`config.mk`:
```
export PLATFORM = asap7
export DESIGN_NAME = frame_scan_writer
export DESIGN_NICKNAME = d
export VERILOG_FILES = /design/src/rtl/frame_scan_writer.sv
export SDC_FILE = /design/constraint.sdc
export NUM_CORES = 1
export LEC_CHECK = 0
export ABC_AREA = 1
export BUFFER_PORTS_ARGS = -buffer_cell BUFx3_ASAP7_75t_R
export CORE_MARGIN = 1.5
export CORE_UTILIZATION = 62
export CORNER = BC
export DETAILED_ROUTE_END_ITERATION = 7
export GPL_TIMING_DRIVEN = 0
export PLACE_DENSITY_LB_ADDON = 0.12
export SYNTH_ARGS = -nofsm -noshare
export SYNTH_HDL_FRONTEND = slang
export SYNTH_SLANG_ARGS = --single-unit
```
`constraint.sdc`:
```
# times in ps, capacitances in fF
create_clock -name clk -period 490 [get_ports clk]
set_clock_uncertainty 10 [all_clocks]
set_input_delay 24.5 -clock clk [delete_from_list [all_inputs] [get_ports clk]]
set_output_delay 24.5 -clock clk [all_outputs]
set_load 1 [all_outputs]
```
`src/rtl/frame_scan_writer.sv`:
```
// frame_scan_writer
//
// Walks a SCREEN_W x SCREEN_H frame in row-major order, presents each
// coordinate to a pixel renderer and writes the renderer's color to a VGA
// adapter once the color arrives LATENCY clocks later.
//
// A scan starts on a rising edge of frameClk seen while idle. Each coordinate
// is issued exactly once with no gaps. The coordinate travels through a
// LATENCY-deep shift pipeline so that it lines up with its color. It is then
// registered into the VGA outputs together with a one-cycle plot strobe.
//
// Optional feature macro: FRAME_SCAN_QUEUE_EN
//   defined   : a frame request arriving while busy is remembered (one deep).
//               The queued scan starts right after the current one finishes.
//               The sticky overrun flag is raised and is only cleared by reset.
//   undefined : requests while busy are dropped and overrun is tied low.
//
// Ports
//   clk        in   system clock, all logic on the rising edge
//   resetn     in   synchronous active-low reset
//   frameClk   in   frame request level, rising edge starts a scan
//   color[2:0] in   renderer color for the x/y issued LATENCY clocks earlier
//   x[7:0]     out  column presented to the renderer
//   y[7:0]     out  row presented to the renderer
//   vgaX[7:0]  out  column written to the VGA adapter
//   vgaY[7:0]  out  row written to the VGA adapter
//   vgaColor   out  color written to the VGA adapter
//   plot       out  VGA write strobe, one pixel per high cycle
//   busy       out  high from the first issue through the frameDone cycle
//   frameDone  out  one-cycle pulse alongside the final pixel's plot
//   overrun    out  sticky request-while-busy flag (queue build only)

module frame_scan_writer #(
    parameter int SCREEN_W = 160,
    parameter int SCREEN_H = 120,
    parameter int LATENCY  = 2
) (
    input  logic       clk,
    input  logic       resetn,
    input  logic       frameClk,
    input  logic [2:0] color,
    output logic [7:0] x,
    output logic [7:0] y,
    output logic [7:0] vgaX,
    output logic [7:0] vgaY,
    output logic [2:0] vgaColor,
    output logic       plot,
    output logic       busy,
    output logic       frameDone,
    output logic       overrun
);

    localparam logic [7:0] LAST_X = 8'(SCREEN_W - 1);
    localparam logic [7:0] LAST_Y = 8'(SCREEN_H - 1);

    typedef enum logic [1:0] {
        IDLE  = 2'd0,
        SCAN  = 2'd1,
        DRAIN = 2'd2
    } scanState_t;

    scanState_t         state;
    logic               frameClkPrev;
    logic               frameEdge;
    logic               startReq;
    logic               issueValid;
    logic               tailValid;
    logic               tailLast;
    logic [LATENCY-1:0] pipeValid;
    logic [7:0]         pipeX [LATENCY];
    logic [7:0]         pipeY [LATENCY];

    // The previous-sample register comes out of reset at 1, so a frameClk
    // that is already high when reset releases is not mistaken for an edge.
    assign frameEdge  = frameClk & ~frameClkPrev;
    assign issueValid = (state == SCAN);
    assign tailValid  = pipeValid[LATENCY-1];
    assign tailLast   = tailValid
                        && (pipeX[LATENCY-1] == LAST_X)
                        && (pipeY[LATENCY-1] == LAST_Y);

`ifdef FRAME_SCAN_QUEUE_EN
    logic pending;

    // A request seen in any non-idle state (including the DRAIN cycle that
    // is about to exit) is parked here. It is consumed by the idle state on
    // the following cycle, which launches the queued scan.
    always_ff @(posedge clk) begin
        if (!resetn) begin
            pending <= 1'b0;
            overrun <= 1'b0;
        end else if (frameEdge && (state != IDLE)) begin
            pending <= 1'b1;
            overrun <= 1'b1;
        end else if (state == IDLE) begin
            pending <= 1'b0;
        end
    end

    assign startReq = frameEdge | pending;
`else
    assign overrun  = 1'b0;
    assign startReq = frameEdge;
`endif

    // Scan control. SCAN issues one coordinate per clock in row-major order.
    // DRAIN waits for the last coordinate to leave the pipeline and be
    // plotted. x/y sit at zero whenever nothing is being issued, so the next
    // scan begins at (0,0) without an extra load cycle.
    always_ff @(posedge clk) begin
        if (!resetn) begin
            state        <= IDLE;
            frameClkPrev <= 1'b1;
            x            <= 8'd0;
            y            <= 8'd0;
            busy         <= 1'b0;
        end else begin
            frameClkPrev <= frameClk;
            case (state)
                IDLE: begin
                    if (startReq) begin
                        state <= SCAN;
                        busy  <= 1'b1;
                    end
                end
                SCAN: begin
                    if (x == LAST_X) begin
                        x <= 8'd0;
                        if (y == LAST_Y) begin
                            y     <= 8'd0;
                            state <= DRAIN;
                        end else begin
                            y <= y + 8'd1;
                        end
                    end else begin
                        x <= x + 8'd1;
                    end
                end
                DRAIN: begin
                    if (frameDone) begin
                        state <= IDLE;
                        busy  <= 1'b0;
                    end
                end
                default: begin
                    state <= IDLE;
                    busy  <= 1'b0;
                    x     <= 8'd0;
                    y     <= 8'd0;
                end
            endcase
        end
    end

    // Coordinate delay line. Stage 0 captures what is being issued this
    // cycle; the last stage lines up with the renderer's color output.
    always_ff @(posedge clk) begin
        if (!resetn) begin
            pipeValid <= '0;
            for (int i = 0; i < LATENCY; i++) begin
                pipeX[i] <= 8'd0;
                pipeY[i] <= 8'd0;
            end
        end else begin
            pipeValid[0] <= issueValid;
            pipeX[0]     <= x;
            pipeY[0]     <= y;
            for (int i = 1; i < LATENCY; i++) begin
                pipeValid[i] <= pipeValid[i-1];
                pipeX[i]     <= pipeX[i-1];
                pipeY[i]     <= pipeY[i-1];
            end
        end
    end

    // VGA write stage. The coordinate and color only update on a valid tail
    // entry, so the adapter sees stable values between strobes.
    always_ff @(posedge clk) begin
        if (!resetn) begin
            vgaX      <= 8'd0;
            vgaY      <= 8'd0;
            vgaColor  <= 3'd0;
            plot      <= 1'b0;
            frameDone <= 1'b0;
        end else begin
            plot      <= tailValid;
            frameDone <= tailLast;
            if (tailValid) begin
                vgaX     <= pipeX[LATENCY-1];
                vgaY     <= pipeY[LATENCY-1];
                vgaColor <= color;
            end
        end
    end

endmodule
```
Word-level counts from Yosys, hierarchy flattened. Memories as Yosys holds them, arrays and structs flattened. Index checks and enable logic that the tools add are counted. W data, S select, Z words.

Memory bits (writable): 32. Bits of input ports: 6. Output and inout bits: 39. Word-level logic and storage cells: 59. Memories: 2. Bits in registers: 43.

Memories: pipeX (depth 2, width 8, rd ports 2, clocked after memory_dff 0, wr ports 2, RTL line 70) `logic [7:0] pipeX [LATENCY];`; pipeY (depth 2, width 8, rd ports 2, clocked after memory_dff 0, wr ports 2, RTL line 71) `logic [7:0] pipeY [LATENCY];`.

Multiplexer cells: 19. Equal/unequal tests: 10. $add $sub $neg: 2. Bitwise logic cells: 8. Reductions and logical operators: 7.

Operator list (count): $mux W8 (7); $pmux W8 S2 (2); $add A8 B1 Y8 const B (2); $eq A8 B7 Y1 const B (2); $eq A8 B8 Y1 const B (2); $mux W2 (4); $pmux W2 S3 (1); $mux W1 (4); $ne A2 B1 Y1 const B (2); $ne A2 B2 Y1 const B (2); $or A1 B1 Y1 (4); $reduce_and A4 Y1 (1); $not A1 Y1 (3); $pmux W1 S3 (1); $reduce_and A3 Y1 (1); $eq A2 B1 Y1 const B (1); $eq A2 B2 Y1 const B (1); $logic_and A1 B1 Y1 (2); $logic_not A2 Y1 (1); $reduce_and A2 Y1 (1); $reduce_or A2 Y1 (1); $and A1 B1 Y1 (1).

Logic depth before layout (Yosys ltp). Gate-level depths: netlist of the first run.

Depth in word-level cells: 4. Depth in mapped cells: 8. Gate-level depth less buffers: 7.

Worst setup path before layout of the first run. OpenSTA, ideal clock, no wires.

Kind: flip-flop to flip-flop. Start: register x[0]. End: register y[2]. Buffers on the path: 1. Slack: 302.0 ps. Library setup time: 15.2 ps. Cell stages (with the launch flop): 9. Period minus slack after synthesis: 188.0 ps. Arrival time: 162.8 ps. Data required time: 464.8 ps. Cells stage by stage: DFFHQNx1 -> NOR2x2 -> NAND2x2 -> INVx4 -> NAND2x2 -> AOI21x1 -> BUFx6f -> AO21x2 -> NOR2x2.

Longest elaborated chain between the ends: 3.

Ends and longest elaborated chain: start, declared (RTL line 42) `output logic [7:0] x,`; start signal, assigned (RTL line 136) `x <= x + 8'd1;`; $eq A8 B8 Y1 (RTL line 127) `if (x == LAST_X) begin`; $ne A2 B1 Y1 (no line); $reduce_and A2 Y1 (no line); end signal, assigned (RTL line 133) `y <= y + 8'd1;`; end, declared (RTL line 43) `output logic [7:0] y,`.

Every way passes these cells. A chain may end at the register's enable or synchronous reset.

Final worst setup path of the first run. Same ends and word-level chain as after synthesis.

==> impl_results.md, run 1 <==
* Buf/Inv on CP at 2
* Reg-to-Reg Start: x[0]
* First-pass GRT wire length at 1100 µm
* Via density at 5.84
* Power Density at 10900 mW/mm²
* Multi-input gate area in the final layout at 18.1 µm²
* # clock sinks at 75
* Max Fclk at 5.02 GHz
* #FFs+latches synth at 75
* DP Worst Slack at 292 ps
* Wire length on M4 at 47 µm
* Die H at 11.4 µm
* Yosys top cell by area: DFFHQNx1
* Vias post-DR at 2632
* Gr ovfl total at 0
* Inserted Diodes at 0
* CP startpoint: x[0]
* DRT M2 WL at 282 µm
* CTS clk-pin slew, worst paths at 27 ps
* Fin. max-slew vios at 0
* Final Hold Viols at 0
* FP Rows at 30
* Worst Path Required at 519 ps
* Min-delay src: frameClk
* HP Class: primary input to flip-flop
* Critical path's largest stage delay at 58 ps
* Bufs on Longest Clock Path at 2
* WL final at 658 µm
* Tcrit/Tclk final at 0.406
* Post-CTS Hold Buffers at 8
* Cell area after synthesis at 43.8 µm²
* WS Path Type: flip-flop to flip-flop
* CTS tree: built
* VDD IR-drop max at 2.55 mV
* Iter 0 DRT Violations at 51
* CTS Root Cell: BUFx2
* Largest net degree at the start of global routing at 14
* DP HPWL at 502 µm
* Register area share after synthesis at 0.500
* Postcts setup bufs at 0
* # nets final at 392
* Port bufs at 42
* M3 wire len at 307 µm
* Final setup viols at 0
* Die area at 130 µm²
* Status: finished, final reports clean
* GR Util All Layers at 0.0636
* Most frequent cells in the layout: 75 x DFFHQNx1, 53 x INVx1, 48 x NOR2x1
* Latest clock arrival within the worst-skew pair at 47 ps
* Area of the core at 67.8 µm²
* Worst-Margin Slew at 50.9 ps
* Setup TNS at 0 ps
* Synth Instances at 324
* Synth cell types at 28
* H-tree levels at 3
* Leading cell type in the layout, fill and taps excluded: DFFHQNx1
* Initial Utilization at 0.646
* Syn nets at 330
* Antenna Violating Nets Remaining at 0
* Inserted Clock Buffers at 9
* WL/cell at 1.46 µm
* Relative slew margins at 0.841
* Min Hold Slack at 4.25 ps
* IO Count at 45
* Pleak at 32.0 nW
* Sequential cell area at 21.9 µm²
* CTS-repair resized insts at 0
* Family with the most delay on the worst path: simple AND/OR/NAND/NOR gates
* Max-cap violations at 0
* Die Wd at 11.4 µm
* Cells taking the most area after synthesis: DFFHQNx1 50%, NOR2x1 9.6%, OA21x2 6.5%
* Vias in the first global route at 2402
* Mapped Avg Cell Area at 0.135 µm²
* Crit-path max FO at 10
* Crit path time final at 199 ps
* CP Launch Type: flip-flop
* Cell chain of the critical path: NOR2x2 -> NAND2x2 -> INVx4 -> NAND2x2 -> AOI21x1 -> BUFx6f -> AO21x2 -> NOR2x2
* Synth-to-Final Area Change at 18.7%
* Critical path endpoint category: flip-flop
* RSZ-0062 raised after global routing: no
* Layout cell share with drive strength beyond 1 at 0.343
* Fillers at 351
* Synth top area share at 0.500
* CP arrival at 228 ps
* Fin worst setup slack at 291 ps
* DRC at 0
* Synth warn at 1
* Drt first pass iters at 2
* RePlAce Congestion at 0.502
* CP max stage cell: DFFHQNx1
worst paths after layout:
check | end | slack, ps | depth (start not counted)
worst max-delay path | y[2] | 291 | 8
worst min-delay path | frameClkPrev | 4 | 4
worst max register to register | y[2] | 291 | 8
worst min register to register | pipeY[0][8] | 20 | 1
cells by family after synthesis:
| kind of cell | after synthesis | share of synthesized area |
|---|---|---|
| and+or+nand+nor | 99 | 0.221 |
| DFF | 75 | 0.500 |
| buffers and inverters | 72 | 0.0872 |
| AOI/OAI and AO/OA | 73 | 0.177 |
| other | 1 | 0.000999 |
| xor gates and xnor gates | 4 | 0.0147 |
flip-flops by register name, indices dropped and copies added, names as in the netlist:
name	cells
vgaColor	3
y	8
pipeValid	2
plot	1
pipeY	16
busy	1
vgaX	8
frameClkPrev	1
x	8
vgaY	8
pipeX	16
state	2
frameDone	1
tightest hold or removal path, cell delays in order:
cell and delay [ps]:
BUFx2 10, BUFx3 12, BUFx2 12, OR2x2 15
through the flow:
stage          instances  power (mW)  cell area [µm²]  utilization
6_report             451       0.565             52.0        0.766
2_1_floorplan        324       0.362             43.8            -
3_5_place_dp         426       0.388             49.2        0.726
3_3_place_gp         426       0.387             49.2        0.726
4_1_cts              450       0.567             51.9        0.765
5_1_grt              451       0.579             52.0        0.766
power by group:
part	total, mW	leakage, nW	internal, mW	switching [mW]
clock	0.185	1.77	0.0994	0.0856
sequential	0.271	12.3	0.259	0.0115
combinational	0.109	17.9	0.0502	0.0587
cells in the mapped netlist (all sizes together):
| cell | instances |
|---|---|
| AND2 | 3 |
| AND3 | 3 |
| AND4 | 4 |
| AND5 | 1 |
| AO21 | 14 |
| AO32 | 4 |
| AOI21 | 20 |
| BUF | 15 |
| DFFHQN | 75 |
| INV | 57 |
| NAND2 | 24 |
| NAND3 | 5 |
| NOR2 | 55 |
| OA21 | 28 |
| OA22 | 1 |
| OAI21 | 6 |
| OR2 | 2 |
| OR4 | 2 |
| TIELO | 1 |
| XOR2 | 4 |
area by class of cell:
cell class                      instances  share of cell area
Sequential cell                        75               0.421
Timing Repair Buffer                   51              0.0833
Multi-Input combinational cell        176               0.347
Inverter                               57              0.0502
Tap cell                               60              0.0337
Clock inverter                          3             0.00505
Tie cell                                1            0.000842
Buffer                                 15              0.0233
Clock buffer                           13              0.0354
per-layer routing:
metal	vias to the layer above	global-route usage	part of all wire
M1	1130	-	-
M2	1363	0.145	0.43
M3	111	0.117	0.47
M4	28	0.0236	0.071
M5	0	0.0262	0.032
M6	0	0	0
M7	-	0	0
No activity file was read; power rests on OpenSTA's default activity.
==> run 2: changes to the inputs <==
--- a/config.mk
+++ b/config.mk
@@ -8,7 +8,7 @@
 export ABC_AREA = 1
 export BUFFER_PORTS_ARGS = -buffer_cell BUFx3_ASAP7_75t_R
 export CORE_MARGIN = 1.5
-export CORE_UTILIZATION = 62
+export CORE_UTILIZATION = 52
 export CORNER = BC
 export DETAILED_ROUTE_END_ITERATION = 7
 export GPL_TIMING_DRIVEN = 0
==> constraint.sdc (replaced) <==
# times in ps, capacitances in fF
create_clock -name clk -period 160 [get_ports clk]
set_clock_uncertainty 10 [all_clocks]
set_input_delay 8 -clock clk [delete_from_list [all_inputs] [get_ports clk]]
set_output_delay 8 -clock clk [all_outputs]
set_load 1 [all_outputs]
==> run 2 against run 1 <==
Effect of this change: fmax rose by 17%; sequential power rose to 3.1 times the previous value; core utilization fell by 7.4 points; clock power rose to 3.0 times the previous value; register-to-register slack got worse by 300 ps; clock-buffer cell count did not move; die area rose by 14%; sequential cell count did not move; highest routed layer unchanged; design area rose by 8.3%; the run now ends with setup timing unresolved; first-iteration DRC count rose by 16%.
==> impl_results.md, run 2 (synthesized netlist as in run 1, its figures left out) <==
* Antenna Violating Nets Remaining at 0 (unchanged)
* Cell depth of the worst flop-to-flop path at 7 (was 8)
* Max Fclk at 5.89 GHz (was 5.02 GHz)
* H-tree levels at 3 (unchanged)
* Initial Utilization at 0.538 (was 0.646)
* Most frequent cells in the layout: 70 x BUFx3, 66 x DFFHQNx1, 49 x INVx1 (was 75 x DFFHQNx1, 53 x INVx1, 48 x NOR2x1)
* Bufs on Longest Clock Path at 2 (unchanged)
* Drt first pass iters at 4 (was 2)
* Critical path endpoint category: flip-flop (unchanged)
* DRC at 0 (unchanged)
* Tcrit/Tclk final at 1.06 (was 0.406)
* Critical path's largest stage delay at 50 ps (was 58 ps)
* VDD IR-drop max at 10.7 mV (was 2.55 mV)
* DRT M2 WL at 304 µm (was 282 µm)
* Latest clock arrival within the worst-skew pair at 47 ps (about the same)
* WL/cell at 1.51 µm (was 1.46 µm)
* Fin. max-slew vios at 0 (unchanged)
* Area of the core at 81.3 µm² (was 67.8 µm²)
* Via density at 5.66 (was 5.84)
* Port bufs at 42 (unchanged)
* Hold path depth at 4 (unchanged)
* Status: finished with violations (was finished, final reports clean)
* Die Wd at 12.2 µm (was 11.4 µm)
* Largest net degree at the start of global routing at 14 (unchanged)
* Crit-path max FO at 4 (was 10)
* Fillers at 425 (was 351)
* # clock sinks at 75 (unchanged)
* Crit path time final at 170 ps (was 199 ps)
* Vias in the first global route at 2686 (was 2402)
* Final setup viols at 10 (was 0)
* Sequential cell area at 22.0 µm² (was 21.9 µm²)
* CTS Root Cell: BUFx2 (unchanged)
* IO Count at 45 (unchanged)
* Placed Area at 49.5 µm² (was 49.2 µm²)
* M3 wire len at 363 µm (was 307 µm)
* WL final at 749 µm (was 658 µm)
* FP Rows at 33 (was 30)
* Leading cell type in the layout, fill and taps excluded: BUFx3 (was DFFHQNx1)
* FF-to-FF End: y[3] (was y[2])
* RePlAce Congestion at 0.503 (was 0.502)
* Multi-input gate area in the final layout at 18.4 µm² (was 18.1 µm²)
* Fin worst setup slack at -9.64 ps (was 291 ps)
* Wire length on M4 at 56 µm (was 47 µm)
* CP Launch Type: flip-flop (unchanged)
* CP max stage cell: DFFHQNx2 (was DFFHQNx1)
* Die H at 12.2 µm (was 11.4 µm)
* Pleak at 38.4 nW (was 32.0 nW)
* Layout cell share with drive strength beyond 1 at 0.444 (was 0.343)
* CP endpoint: y[3] (was y[2])
* Worst-Margin Slew at 48.4 ps (was 50.9 ps)
* GR Util All Layers at 0.0631 (was 0.0636)
* Inserted Diodes at 0 (unchanged)
* Reg-to-Reg Start: x[0] (unchanged)
* Iter 0 DRT Violations at 59 (was 51)
* # nets final at 431 (was 392)
* WS Path Type: flip-flop to flip-flop (unchanged)
* CP arrival at 199 ps (was 228 ps)
* DP HPWL at 520 µm (was 502 µm)
* RSZ-0062 raised after global routing: yes (was no)
* CP startpoint: x[0] (unchanged)
* FF-to-FF setup slack at -10 ps (was 291 ps)
* Synth-to-Final Area Change at 28.6% (was 18.7%)
* Failing checks: setup timing
* Min-delay src: resetn (was frameClk)
* Cell chain of the critical path: NOR2x2 -> NAND2x2 -> BUFx6f -> OAI21x1 -> NAND2x2 -> AO21x1 -> NOR2x2 (was NOR2x2 -> NAND2x2 -> INVx4 -> NAND2x2 -> AOI21x1 -> BUFx6f -> AO21x2 -> NOR2x2)
* HP Class: primary input to flip-flop (unchanged)
* Vias post-DR at 2807 (was 2632)
* Largest regs: pipeX: 16 flops, pipeY: 16 flops (unchanged)
* DP Worst Slack at -33.7 ps (was 292 ps)
* CTS tree: built (unchanged)
* First-pass GRT wire length at 1230 µm (was 1100 µm)
* Gr ovfl total at 0 (unchanged)
* Final Hold Viols at 0 (unchanged)
* Relative slew margins at 0.849 (was 0.841)
* CTS clk-pin slew, worst paths at 28 ps (was 27 ps)
* Cell area after layout at 56.3 µm² (was 52.0 µm²)
* Inserted Clock Buffers at 9 (unchanged)
* Worst Path Required at 189 ps (was 519 ps)
* Power Density at 31300 mW/mm² (was 10900 mW/mm²)
* Die area at 148 µm² (was 130 µm²)
* Max-cap violations at 0 (unchanged)
-- run 2: through the flow --
stage	total power [mW]	std cells	TNS, ps	hold slack, ps	utilization
final	1.76	496	-56.4	4.58	0.692
after global routing	1.81	496	-149	2.92	0.692
after CTS	1.76	483	-81.4	4.72	0.673
after detailed placement	1.19	432	-233	14.9	0.609
after global placement	1.19	432	-213	14.8	0.609
after floorplan	1.11	324	-108	3.24	-
-- run 2: worst min path at each step --
stage	end
final	x[1]
after global routing	x[1]
after CTS	x[1]
after detailed placement	frameClkPrev
after global placement	frameClkPrev
after floorplan	frameClkPrev
-- run 2: routing by layer --
layer,up-vias,GRT usage,part of all wire
M6,0,0,0
M3,105,0.126,0.48
M1,1207,-,-
M4,28,0.0213,0.075
M5,0,0.0241,0.032
M2,1467,0.137,0.41
M7,-,0,0
-- run 2: final cells by class --
class | count | area share
sequential | 75 | 0.391
multi-input combinational | 176 | 0.327
timing repair buffer | 90 | 0.141
inverter | 57 | 0.0479
tap | 66 | 0.0342
clock buffer | 13 | 0.0319
buffer | 15 | 0.0215
clock inverter | 3 | 0.00466
tie | 1 | 0.000777
-- run 2: timing repair --
item	in CTS	in global routing
pin swaps	11	14
hold endpoints to repair	22	0
gates resized for setup	10	14
hold buffers	17	0
setup buffers	17	14
cloned	1	0
setup endpoints to repair	14	24
-- run 2: where the power goes --
| group | leakage, nW | total, mW | switching (mW) | internal, mW |
|---|---|---|---|---|
| combinational | 23.9 | 0.374 | 0.196 | 0.178 |
| clock | 1.73 | 0.561 | 0.263 | 0.298 |
| sequential | 12.7 | 0.827 | 0.0296 | 0.797 |
-- run 2: critical path: cells and delay by family (launching register included) --
kind | cells | cell delay [ps]
AO/OA/AOI/OAI | 2 | 39
buffers and inverters | 1 | 15
flip-flops | 1 | 50
AND/OR/NAND/NOR | 4 | 44
==> run 3: changes to the inputs <==
--- a/config.mk
+++ b/config.mk
@@ -12,7 +12,7 @@
 export CORNER = BC
 export DETAILED_ROUTE_END_ITERATION = 7
 export GPL_TIMING_DRIVEN = 0
-export PLACE_DENSITY_LB_ADDON = 0.12
+export PLACE_DENSITY_LB_ADDON = 0.2
 export SYNTH_ARGS = -nofsm -noshare
 export SYNTH_HDL_FRONTEND = slang
 export SYNTH_SLANG_ARGS = --single-unit
==> run 3 against run 2 <==
Effect of this change: the flow still finishes with violations (setup timing); clock-buffer cell count fell by 2; via count shrank 0.43%; critical endpoint is now y[2]; global-route usage down 0.22 points; largest cell class unchanged.
==> impl_results.md, run 3 (synthesized netlist as in run 1, its figures left out) <==
* Drt first pass iters at 3 (was 4)
* Initial Utilization at 0.538 (unchanged)
* Sequential cell area at 22.0 µm² (about the same)
* WL/cell at 1.47 µm (was 1.51 µm)
* Port bufs at 42 (unchanged)
* GR Util M4 at 0.0231 (was 0.0213)
* Iter 0 DRT Violations at 41 (was 59)
* Final Hold Viols at 0 (unchanged)
* Tcrit/Tclk final at 1.09 (was 1.06)
* Inserted Clock Buffers at 9 (unchanged)
* Net switching power figure at 0.493 mW (was 0.488 mW)
* CP arrival at 203 ps (was 199 ps)
* Min-delay src: resetn (unchanged)
* Relative slew margins at 0.854 (was 0.849)
* H-tree levels at 3 (unchanged)
* Crit path time final at 174 ps (was 170 ps)
* CTS tree: built (unchanged)
* Worst Path Required at 190 ps (was 189 ps)
* M3 usage at 0.118 (was 0.126)
* Hold endpoint: x[1] (unchanged)
* Leading cell type in the layout, fill and taps excluded: DFFHQNx1 (was BUFx3)
* Vias post-DR at 2795 (was 2807)
* Via density at 5.70 (was 5.66)
* CP startpoint: x[2] (was x[0])
* Latest clock arrival within the worst-skew pair at 47 ps (about the same)
* Critical path endpoint category: flip-flop (unchanged)
* Failing checks: setup timing (unchanged)
* Post-route non-filler standard cell count at 490 (was 496)
* Min Hold Slack at 4.75 ps (was 4.58 ps)
* CTS clk-pin slew, worst paths at 29 ps (was 28 ps)
* Fin. max-slew vios at 0 (unchanged)
* Power Density at 29400 mW/mm² (was 31300 mW/mm²)
* Final setup viols at 17 (was 10)
* Max Fclk at 5.75 GHz (was 5.89 GHz)
* # clock sinks at 75 (unchanged)
* Worst-Margin Slew at 46.6 ps (was 48.4 ps)
* Sequential power share at 0.509 (was 0.469)
* Cell depth of the worst flop-to-flop path at 8 (was 7)
* Reg-to-Reg Start: x[2] (was x[0])
* Largest regs: pipeX: 16 flops, pipeY: 16 flops (unchanged)
* Gr ovfl total at 0 (unchanged)
* WS Path Type: flip-flop to flip-flop (unchanged)
* RePlAce Congestion at 0.497 (was 0.503)
* Area of the core at 81.3 µm² (unchanged)
* Int Pwr at 1.13 mW (was 1.27 mW)
* HP Class: primary input to flip-flop (unchanged)
* CP Launch Type: flip-flop (unchanged)
* Placed Area at 49.5 µm² (unchanged)
* Comb power frac at 0.236 (was 0.212)
* Cell area after layout at 55.2 µm² (was 56.3 µm²)
* # nets final at 425 (was 431)
* GR Util All Layers at 0.0609 (was 0.0631)
* Inserted Diodes at 0 (unchanged)
* Crit-path max FO at 5 (was 4)
* Synth-to-Final Area Change at 26.1% (was 28.6%)
* Die area at 148 µm² (unchanged)
* FF-to-FF End: y[2] (was y[3])
* Largest net degree at the start of global routing at 14 (unchanged)
* RSZ-0062 raised after global routing: yes (unchanged)
* DRC at 0 (unchanged)
* Most crowded layer after global routing: M2 (unchanged)
* Fin worst setup slack at -14.0 ps (was -9.64 ps)
* Max-cap violations at 0 (unchanged)
* Bufs on Longest Clock Path at 2 (unchanged)
* Fillers at 427 (was 425)
* IO Count at 45 (unchanged)
* WL final at 722 µm (was 749 µm)
* Hold path depth at 4 (unchanged)
* Net Sw Frac at 0.304 (was 0.277)
* Layout cell share with drive strength beyond 1 at 0.434 (was 0.444)
* Most frequent cells in the layout: 68 x DFFHQNx1, 64 x BUFx3, 50 x INVx1 (was 70 x BUFx3, 66 x DFFHQNx1, 49 x INVx1)
* FP Rows at 33 (unchanged)
* GRT M2 Usage at 0.137 (about the same)
* FF-to-FF setup slack at -14 ps (was -10 ps)
* DP HPWL at 502 µm (was 520 µm)
* First-pass GRT wire length at 1190 µm (was 1230 µm)
* Pleak at 36.8 nW (was 38.4 nW)
* Clock share of power at 0.255 (was 0.318)
* Die H at 12.2 µm (unchanged)
* CTS Root Cell: BUFx2 (unchanged)
* Die Wd at 12.2 µm (unchanged)
* VDD IR-drop max at 8.02 mV (was 10.7 mV)
* Multi-input gate area in the final layout at 18.5 µm² (was 18.4 µm²)
* Status: finished with violations (unchanged)
* Vias in the first global route at 2573 (was 2686)
* Placed cell count at 432 (unchanged)
* Antenna Violating Nets Remaining at 0 (unchanged)
==> run 3: cell count changes in the layout (fill, tap and decap cells not counted), moves of 2 or more <==
cell	change
BUFx12	-2
BUFx3	-6
DFFHQNx1	+2
DFFHQNx2	-2
INVx2	-3
INVx3	+4
==> run 3: repair_timing <==
action | 4_1_cts | 5_1_grt
pin swaps | 6 | 12
resized for setup | 9 | 11
endpoints found under the setup margin | 15 | 23
hold endpoints to repair | 21 | 0
hold buffers | 17 | 0
cloned | 1 | 0
setup buffers | 16 | 9
==> run 3: how the worst max path moves through the flow <==
stage / end / slack, ps / depth (start not counted)
2_1_floorplan: y[2] / -23 / 8
3_3_place_gp: y[2] / -32 / 8
3_5_place_dp: y[2] / -33 / 8
4_1_cts: y[2] / -12 / 8
5_1_grt: y[5] / -19 / 9
6_report: y[2] / -14 / 8
==> run 3: per-layer routing <==
metal | routed length (µm) | vias to the layer above | part of all wire
M7 | 0 | - | 0
M6 | 0 | 0 | 0
M5 | 22 | 0 | 0.030
M4 | 55 | 24 | 0.076
M3 | 339 | 121 | 0.47
M2 | 305 | 1455 | 0.42
M1 | - | 1195 | -
==> run 3: layout make-up <==
class / instances / share of cell area
clock buffer: 11 / 0.0174
sequential: 75 / 0.398
inverter: 57 / 0.0488
clock inverter: 5 / 0.00792
buffer: 15 / 0.0219
timing repair buffer: 84 / 0.135
tap: 66 / 0.0348
tie: 1 / 0.000792
multi-input combinational: 176 / 0.336
==> run 3: power groups by stage <==
| stage | Combinational (mW) | Clock (mW) | Sequential (mW) |
|---|---|---|---|
| floorplan | 0.251 | 0 | 0.857 |
| global placement | 0.327 | 0 | 0.860 |
| detailed placement | 0.329 | 0 | 0.861 |
| CTS | 0.362 | 0.416 | 0.826 |
| global route | 0.402 | 0.438 | 0.829 |
| finish | 0.383 | 0.414 | 0.826 |
==> run 3: worst max-delay path, cell delays in order, from the launching register on <==
cell and delay [ps]:
DFFHQNx1 45, NOR2x1 18, NAND2x2 17, INVx4 7, NAND2x2 11, AOI21x1 14
BUFx6f 17, AO21x2 19, NOR2x2 6
==> run 3: through the flow <==
stage / setup slack (ps) / power, mW / utilization / TNS, ps
after global placement: -31.7 / 1.19 / 0.609 / -210
final: -14.0 / 1.62 / 0.679 / -107
after CTS: -12.4 / 1.60 / 0.665 / -82.4
after floorplan: -23.3 / 1.11 / - / -108
after global routing: -18.8 / 1.67 / 0.679 / -201
after detailed placement: -32.8 / 1.19 / 0.609 / -227
